File: src/rtl/dma_ring_engine.sv
// dma_ring_engine: ring-pointer DMA engine; read and write bursts overlap through an internal FIFO
// Ports:
//   clk, rst                  clock, asynchronous active-low reset
//   reg_wr_data, reg_wr_en    register write bus; one-hot strobe selects src_base, dest_base, tail_ptr,
//                             head_ptr, dma_size, ctrl_stat, ring_size (in that bit order)
//   src_base..ring_size       register contents; ctrl_stat = {done, 28'b0, busy, intr_en, en}
//   intr                      done & intr_en
//   rd_req_* / rd_*           read request channel and read data channel (engine is master)
//   wr_req_* / wr_*           write request channel and write data channel (engine is master)
module dma_ring_engine #(
    parameter int DATA_WIDTH = 32,
    parameter int MAX_BEATS  = 8,
    parameter int FIFO_DEPTH = 16
) (
    input  logic                  clk,
    input  logic                  rst,
    input  logic [31:0]           reg_wr_data,
    input  logic [6:0]            reg_wr_en,
    output logic [31:0]           src_base,
    output logic [31:0]           dest_base,
    output logic [31:0]           tail_ptr,
    output logic [31:0]           head_ptr,
    output logic [31:0]           dma_size,
    output logic [31:0]           ctrl_stat,
    output logic [31:0]           ring_size,
    output logic                  intr,
    output logic [31:0]           rd_req_addr,
    output logic [7:0]            rd_req_len,
    output logic                  rd_req_valid,
    input  logic                  rd_req_ready,
    input  logic [DATA_WIDTH-1:0] rd_rdata,
    input  logic                  rd_valid,
    output logic                  rd_ready,
    input  logic                  rd_last,
    output logic [31:0]           wr_req_addr,
    output logic [7:0]            wr_req_len,
    output logic                  wr_req_valid,
    input  logic                  wr_req_ready,
    output logic [DATA_WIDTH-1:0] wr_data,
    output logic                  wr_valid,
    input  logic                  wr_ready,
    output logic                  wr_last
);
    localparam int BYTES = DATA_WIDTH / 8;
    localparam int BSH = $clog2(BYTES);
    localparam int MSH = $clog2(MAX_BEATS);
    localparam int AW = $clog2(FIFO_DEPTH);
    localparam int CW = AW + 1;
    localparam logic [31:0] STRIDE = 32'(MAX_BEATS * BYTES);
    localparam logic [1:0] R_IDLE = 2'd0, R_REQ = 2'd1, R_DATA = 2'd2;
    localparam logic [1:0] W_IDLE = 2'd0, W_REQ = 2'd1, W_DATA = 2'd2, W_DONE = 2'd3;
    logic [1:0] rd_state, wr_state;
    logic [32:0] total_beats, n_bursts, last_beats, rd_idx, wr_idx, rd_beats, wr_beats;
    logic [7:0] wr_beat;
    logic [DATA_WIDTH-1:0] mem [FIFO_DEPTH];
    logic [AW-1:0] wptr, rptr;
    logic [CW-1:0] count, free;
    logic busy, start, done_cyc, push, pop, full;
    logic [31:0] tail_sum, tail_next;

    // Burst geometry is derived live from dma_size, which cannot change while busy.
    assign total_beats = ({1'b0, dma_size} + 33'(BYTES - 1)) >> BSH;
    assign n_bursts = (total_beats + 33'(MAX_BEATS - 1)) >> MSH;
    assign last_beats = total_beats - ((n_bursts - 33'd1) << MSH);
    assign rd_beats = (rd_idx == n_bursts - 33'd1) ? last_beats : 33'(MAX_BEATS);
    assign wr_beats = (wr_idx == n_bursts - 33'd1) ? last_beats : 33'(MAX_BEATS);
    assign rd_req_len = 8'(rd_beats - 33'd1);
    assign wr_req_len = 8'(wr_beats - 33'd1);
    assign busy = ctrl_stat[2];
    assign start = !busy && ctrl_stat[0] && head_ptr != tail_ptr && dma_size != 32'd0;
    assign done_cyc = wr_state == W_DONE;
    assign intr = ctrl_stat[31] & ctrl_stat[1];
    assign tail_sum = tail_ptr + dma_size;
    assign tail_next = (ring_size != 32'd0 && tail_sum >= ring_size) ? tail_sum - ring_size : tail_sum;
    assign free = CW'(FIFO_DEPTH) - count;
    assign full = count == CW'(FIFO_DEPTH);
    // A read burst is only requested once the whole burst fits, so the FIFO can never overflow.
    assign rd_req_valid = rd_state == R_REQ && {{(33-CW){1'b0}}, free} >= rd_beats;
    assign rd_ready = rd_state == R_DATA && !full;
    assign push = rd_valid && rd_ready;
    // A write burst is only requested once all its beats are buffered, so wr_valid never stalls.
    assign wr_req_valid = wr_state == W_REQ && {{(33-CW){1'b0}}, count} >= wr_beats;
    assign wr_valid = wr_state == W_DATA;
    assign wr_data = mem[rptr];
    assign pop = wr_valid && wr_ready;
    assign wr_last = wr_valid && wr_beat == wr_req_len;

    always_ff @(posedge clk or negedge rst) begin
        if (!rst) begin
            src_base <= '0;
            dest_base <= '0;
            tail_ptr <= '0;
            head_ptr <= '0;
            dma_size <= '0;
            ctrl_stat <= '0;
            ring_size <= '0;
        end else begin
            if (reg_wr_en[0]) src_base <= reg_wr_data;
            if (reg_wr_en[1]) dest_base <= reg_wr_data;
            if (reg_wr_en[2] && !busy) tail_ptr <= reg_wr_data;
            if (reg_wr_en[3]) head_ptr <= reg_wr_data;
            if (reg_wr_en[4] && !busy) dma_size <= reg_wr_data;
            if (reg_wr_en[5]) ctrl_stat <= {reg_wr_data[31:3], busy, reg_wr_data[1:0]};
            if (reg_wr_en[6] && !busy) ring_size <= reg_wr_data;
            if (start) ctrl_stat[2] <= 1'b1;
            // Completion overrides a same-cycle software write of the done/busy bits.
            if (done_cyc) begin
                tail_ptr <= tail_next;
                ctrl_stat[31] <= 1'b1;
                ctrl_stat[2] <= 1'b0;
            end
        end
    end

    always_ff @(posedge clk or negedge rst) begin
        if (!rst) begin
            rd_state <= R_IDLE;
            rd_idx <= '0;
            rd_req_addr <= '0;
        end else begin
            if (start) begin
                rd_state <= R_REQ;
                rd_idx <= '0;
                rd_req_addr <= src_base + tail_ptr;
            end else if (rd_req_valid && rd_req_ready) begin
                rd_state <= R_DATA;
            end else if (push && rd_last) begin
                rd_idx <= rd_idx + 33'd1;
                rd_req_addr <= rd_req_addr + STRIDE;
                rd_state <= (rd_idx + 33'd1 == n_bursts) ? R_IDLE : R_REQ;
            end
            if (done_cyc) rd_idx <= '0;
        end
    end

    always_ff @(posedge clk or negedge rst) begin
        if (!rst) begin
            wr_state <= W_IDLE;
            wr_idx <= '0;
            wr_req_addr <= '0;
            wr_beat <= '0;
        end else begin
            if (start) begin
                wr_state <= W_REQ;
                wr_idx <= '0;
                wr_req_addr <= dest_base + tail_ptr;
            end else if (wr_req_valid && wr_req_ready) begin
                wr_state <= W_DATA;
                wr_beat <= '0;
            end else if (pop) begin
                wr_beat <= wr_beat + 8'd1;
                if (wr_last) begin
                    wr_idx <= wr_idx + 33'd1;
                    wr_req_addr <= wr_req_addr + STRIDE;
                    wr_state <= (wr_idx + 33'd1 == n_bursts) ? W_DONE : W_REQ;
                end
            end else if (done_cyc) begin
                wr_state <= W_IDLE;
                wr_idx <= '0;
            end
        end
    end

    always_ff @(posedge clk or negedge rst) begin
        if (!rst) begin
            wptr <= '0;
            rptr <= '0;
            count <= '0;
        end else begin
            if (push) wptr <= wptr + 1'b1;
            if (pop) rptr <= rptr + 1'b1;
            count <= count + CW'(push) - CW'(pop);
        end
    end

    always_ff @(posedge clk) begin
        if (push) mem[wptr] <= rd_rdata;
    end
endmodule

File: config.mk
export PLATFORM = asap7
export DESIGN_NAME = dma_ring_engine
export DESIGN_NICKNAME = d
export VERILOG_FILES = /design/src/rtl/dma_ring_engine.sv
export SDC_FILE = /design/constraint.sdc
export NUM_CORES = 2
export LEC_CHECK = 0
export BUFFER_PORTS_ARGS = -buffer_cell BUFx2_ASAP7_75t_R
export CORE_UTILIZATION = 45
export CORNER = BC
export CTS_BUF_LIST = BUFx4_ASAP7_75t_R BUFx8_ASAP7_75t_R
export DETAILED_ROUTE_END_ITERATION = 10
export HOLD_SLACK_MARGIN = 8.0
export PLACE_DENSITY_LB_ADDON = 0.3
export SYNTH_ARGS = -nofsm -noshare
export SYNTH_HDL_FRONTEND = slang
export SYNTH_SLANG_ARGS = --single-unit
export TNS_END_PERCENT = 20
File: constraint.sdc
# times in ps, capacitances in fF
create_clock -name clk -period 760 [get_ports clk]
set_input_delay 0 -clock clk [delete_from_list [all_inputs] [get_ports clk]]
set_output_delay 0 -clock clk [all_outputs]
set_load 2 [all_outputs]
==> summary.md <==
| Metric | Value |
|---|---|
| TritonRoute pass-1 iters | 4 |
| First-pass GRT wire length | 34.04 mm |
| RSZ-0062 raised after global routing | no |
| # IOs | 420 |
| Run status | finished, violations left |
| Via count | 64390 |
| GR Util M3 | 28.54% |
| Delay-heaviest family, CP | simple AND/OR/NAND/NOR gates |
| CP Class | flip-flop to flip-flop |
| Buf/Inv on CP | 2 |
| Largest net degree at the start of global routing | 132 |
| Failing checks | slew limit |
| Wl on M2 | 7.808 mm |
| Setup violations, final | 0 |
| Syn Inst Count | 6399 |
| Worst Path Arrival | 800 ps |
| Sequential element share of the synthesized area | 35.76% |
| Synth cell types | 55 |
| Register Area | 293.0 um2 |
| Drt first-iter violations | 1444 |
| Post-CTS Setup Inserts | 0 |
| Multi-input logic area | 463.4 um2 |
| Most used DFF post-synth | DFFHQNx1 |
| Worst Hold Path Cells | 8 |
| Placed Area | 846.3 um2 |
| Max stage delay on crit path | 58 ps |
| Async SR Flop Fraction | 42.54% |
| Avg Cell Area, Syn | 0.1280 um2 |
| Setup WS post-layout | 24.46 ps |
| Wire length on M3 | 11.63 mm |
| MaxCap Viol Count | 0 |
| Peak VDD IR | 8411 uV |
| GRT overflow | 0 |
| Layer with the highest usage | M2 |
| Final wirelength | 23.71 mm |
| CP Capture Type | flip-flop |
| Warnings from Yosys | 1 |
| GRT Total Usage | 13.75% |
| Tcrit/Tclk final | 96.78% |
| Worst Hold Class | input pin to flip-flop |
| M2 Use GR | 29.86% |
| Final ANT Viol Nets | 0 |
| # diodes | 0 |
| Clock Tree Buf Depth | 3 |
| Clock Sinks | 891 |
| Design Area, Final | 921.8 um2 |
| Total Die Area | 1995 um2 |
| Total Neg Setup Slack | 0 ps |
| Fmax achieved | 1360 MHz |
| Max Fanout on Critical Path | 26 |
| Max Slew Vio Count | 37 |
| Layout fillers | 9009 |
| Avg WL per Cell | 2.975 um |
| Slowest CP cell | OR5x1 |
| Share of cells above drive strength 1 | 37.98% |
| DP HPWL | 15.65 mm |
| Post-DR vias/cell | 8.082 |
| H-tree Lvls | 3 |
| Most frequent CP cell | OR5x1 |
| Final Hold Vio Count | 0 |
| M4 global-route usage | 5.432% |
| Core ar. | 1806 um2 |
| Lkg Pwr | 551.3 nW |
| FF-to-FF End | wr_state[1] |
| DRC viols | 0 |
| Initial Utilization | 45.36% |
| GPL Wtd Cong | 0.6382 |
| Worst slack at placement | 53.65 ps |
| Yosys reg bits | 891 |
| Final nets | 7584 |
| Num CTS Buffers | 107 |
| Worst Hold End | count[1] |
| CTS root buf | BUFx8 |
| Fin crit period | 735.5 ps |
| TritonCTS clock tree | done |
| Chip width | 44.67 um |
| Worst slew pin tran | 353.3 ps |
| Hold Path Origin | rd_valid |
| Critical path cell sequence | BUFx3 > OR5x1 > OR5x1 > NOR3x1 > XNOR2x2 > OR5x1 > OR4x1 > XOR2x2 > AND5x1 > AND3x1 > XNOR2x2 > AND4x1 > AND5x2 > OA21x2 > AO21x1 > AO21x2 > NOR2x2 > OR4x1 > OAI21x1 > OA21x2 > BUFx2 |
| Pwr per Cell Area | 15160 nW/um2 |
| CP required | 824 ps |
| Area Overhead vs Synth | 12.53% |
| Die Ht | 44.67 um |
| # hold bufs at CTS | 629 |
| Clock Latency Late Sink | 87 ps |
| FP Rows | 157 |
| Clock-pin slew on the worst setup and hold paths | 12 ps |
| Cell depth of the worst flop-to-flop path | 21 |
| Mapped Area | 819.2 um2 |
| FF-to-FF Start | dma_size[7] |
| Clock skew | 11.36 ps |
| Port buffer count | 409 |
| Number of global-route vias before repair | 55570 |
| R2R setup slack | 24 ps |
| Slew margin rel. | -10.39% |
| Crit path launch type | flip-flop |
| M4 WL | 3.360 mm |
==> routing by layer <==
metal,vias up,share of wire (%)
M1,23240,-
M2,35770,33
M3,4735,49
M4,629,14
M5,18,3.8
M6,2,0.038
M7,-,0
==> cell families (layout without fill, tap and decap cells) <==
family / after synthesis / in the layout / synth area share [%]
AO/OA/AOI/OAI: 1869 / 1869 / 23.70
XOR/XNOR: 459 / 459 / 8.988
adder cells (fa/ha/maj): 99 / 99 / 1.684
buffers and inverters: 1078 / 1867 / 7.691
flip-flops: 891 / 891 / 35.76
other: 2 / 389 / 0.01068
AND/OR/NAND/NOR: 2001 / 2001 / 22.17
==> registers in the layout, indices dropped and copies added, names as in the netlist <==
signal	count
ctrl_stat	32
mem	512
wr_state	2
ring_size	32
rd_idx	33
wr_idx	33
rd_req_addr	32
rd_state	2
rptr	4
dest_base	32
dma_size	32
head_ptr	32
src_base	32
wr_beat	8
count	5
tail_ptr	32
wr_req_addr	32
wptr	4
==> cells in the final DEF, fill, tap and decap left out, types with 18 or more instances in the layout <==
| master | Yosys | layout |
|---|---|---|
| MAJx2 | 88 | 88 |
| DFFASRHQNx1 | 379 | 379 |
| DFFHQNx1 | 512 | 512 |
| BUFx3 | 9 | 60 |
| XOR2x2 | 130 | 130 |
| AO221x1 | 28 | 28 |
| NOR3x1 | 18 | 18 |
| OA21x2 | 358 | 358 |
| AO22x1 | 31 | 31 |
| AOI21x1 | 69 | 69 |
| AND2x2 | 213 | 213 |
| OAI21x1 | 135 | 135 |
| OA211x2 | 242 | 242 |
| AO21x1 | 901 | 901 |
| OR4x1 | 66 | 65 |
| BUFx8 | 0 | 129 |
| NOR2x1 | 595 | 594 |
| AND3x1 | 189 | 179 |
| AND4x1 | 32 | 32 |
| NAND2x1 | 473 | 473 |
| XNOR2x2 | 328 | 328 |
| BUFx2 | 485 | 1036 |
| OR2x2 | 118 | 118 |
| AND5x1 | 24 | 24 |
| OR5x1 | 38 | 37 |
| BUFx4 | 0 | 35 |
| OR3x1 | 197 | 193 |
| TIEHIx1 | 1 | 379 |
| INVx1 | 570 | 567 |
==> worst reg2reg max path, stage by stage (launching register included) <==
cell and delay (ps):
DFFASRHQNx1 39, BUFx3 20, OR5x1 46, OR5x1 59
NOR3x1 45, XNOR2x2 38, OR5x1 50, OR4x1 40
XOR2x2 32, AND5x1 42, AND3x1 30, XNOR2x2 23
AND4x1 24, AND5x2 38, OA21x2 23, AO21x1 20
AO21x2 25, NOR2x2 29, OR4x1 53, OAI21x1 7
OA21x2 17, BUFx2 12
==> power by group <==
part | internal (mW) | switching, mW
sequential | 2.75 | 0.760
combinational | 4.86 | 4.02
clock | 0.883 | 0.704
total | 8.49 | 5.49
==> metrics by stage <==
step	hold slack (ps)	total power [mW]	std cells	util [%]
after global placement	16.84	12.15	7149	46.86
after CTS	8.247	13.88	7967	51.02
after floorplan	-16.90	11.03	6786	-
final	18.17	13.98	7968	51.04
after detailed placement	17.93	12.19	7149	46.86
after global routing	11.82	14.35	7968	51.04
==> Yosys cell counts, drive strengths merged (31+ instances only) <==
cell / n / share of area (%)
OA21: 358 / 4.5
AND4: 32 / 0.40
OA211: 242 / 3.4
MAJ: 88 / 1.4
XOR2: 130 / 2.5
OR2: 119 / 1.3
NOR2: 596 / 6.4
OR5: 38 / 0.54
BUF: 508 / 4.6
OR3: 213 / 2.3
AND2: 214 / 2.3
OR4: 68 / 0.85
DFFHQN: 512 / 18
DFFASRHQN: 379 / 18
AO22: 31 / 0.50
AO21: 902 / 9.6
INV: 570 / 3.0
XNOR2: 329 / 6.4
OAI21: 135 / 1.9
NAND2: 474 / 5.1
AND3: 189 / 2.0
AOI21: 69 / 0.98
==> worst max path at each step <==
stage / to / depth (start not counted) / startpoint / slack [ps]
after floorplan: tail_ptr[22] / 25 / tail_ptr[1] / 100
after global placement: tail_ptr[5] / 23 / dma_size[1] / 55
after detailed placement: tail_ptr[6] / 23 / dma_size[1] / 54
after CTS: rd_req_valid / 19 / dma_size[7] / 33
after global routing: wr_state[1] / 21 / dma_size[7] / 17
final: wr_state[1] / 21 / dma_size[7] / 24
==> area by class of cell <==
cell class / count / share of cell area [%]
Inverter: 570 / 2.711
Tap cell: 393 / 1.243
Tie cell: 389 / 1.846
Multi-Input combinational cell: 4428 / 50.27
Clock inverter: 27 / 0.3685
Timing Repair Buffer: 1108 / 8.978
Sequential cell: 891 / 31.78
Clock buffer: 162 / 2.798
(Power assumes the default switching activity.)
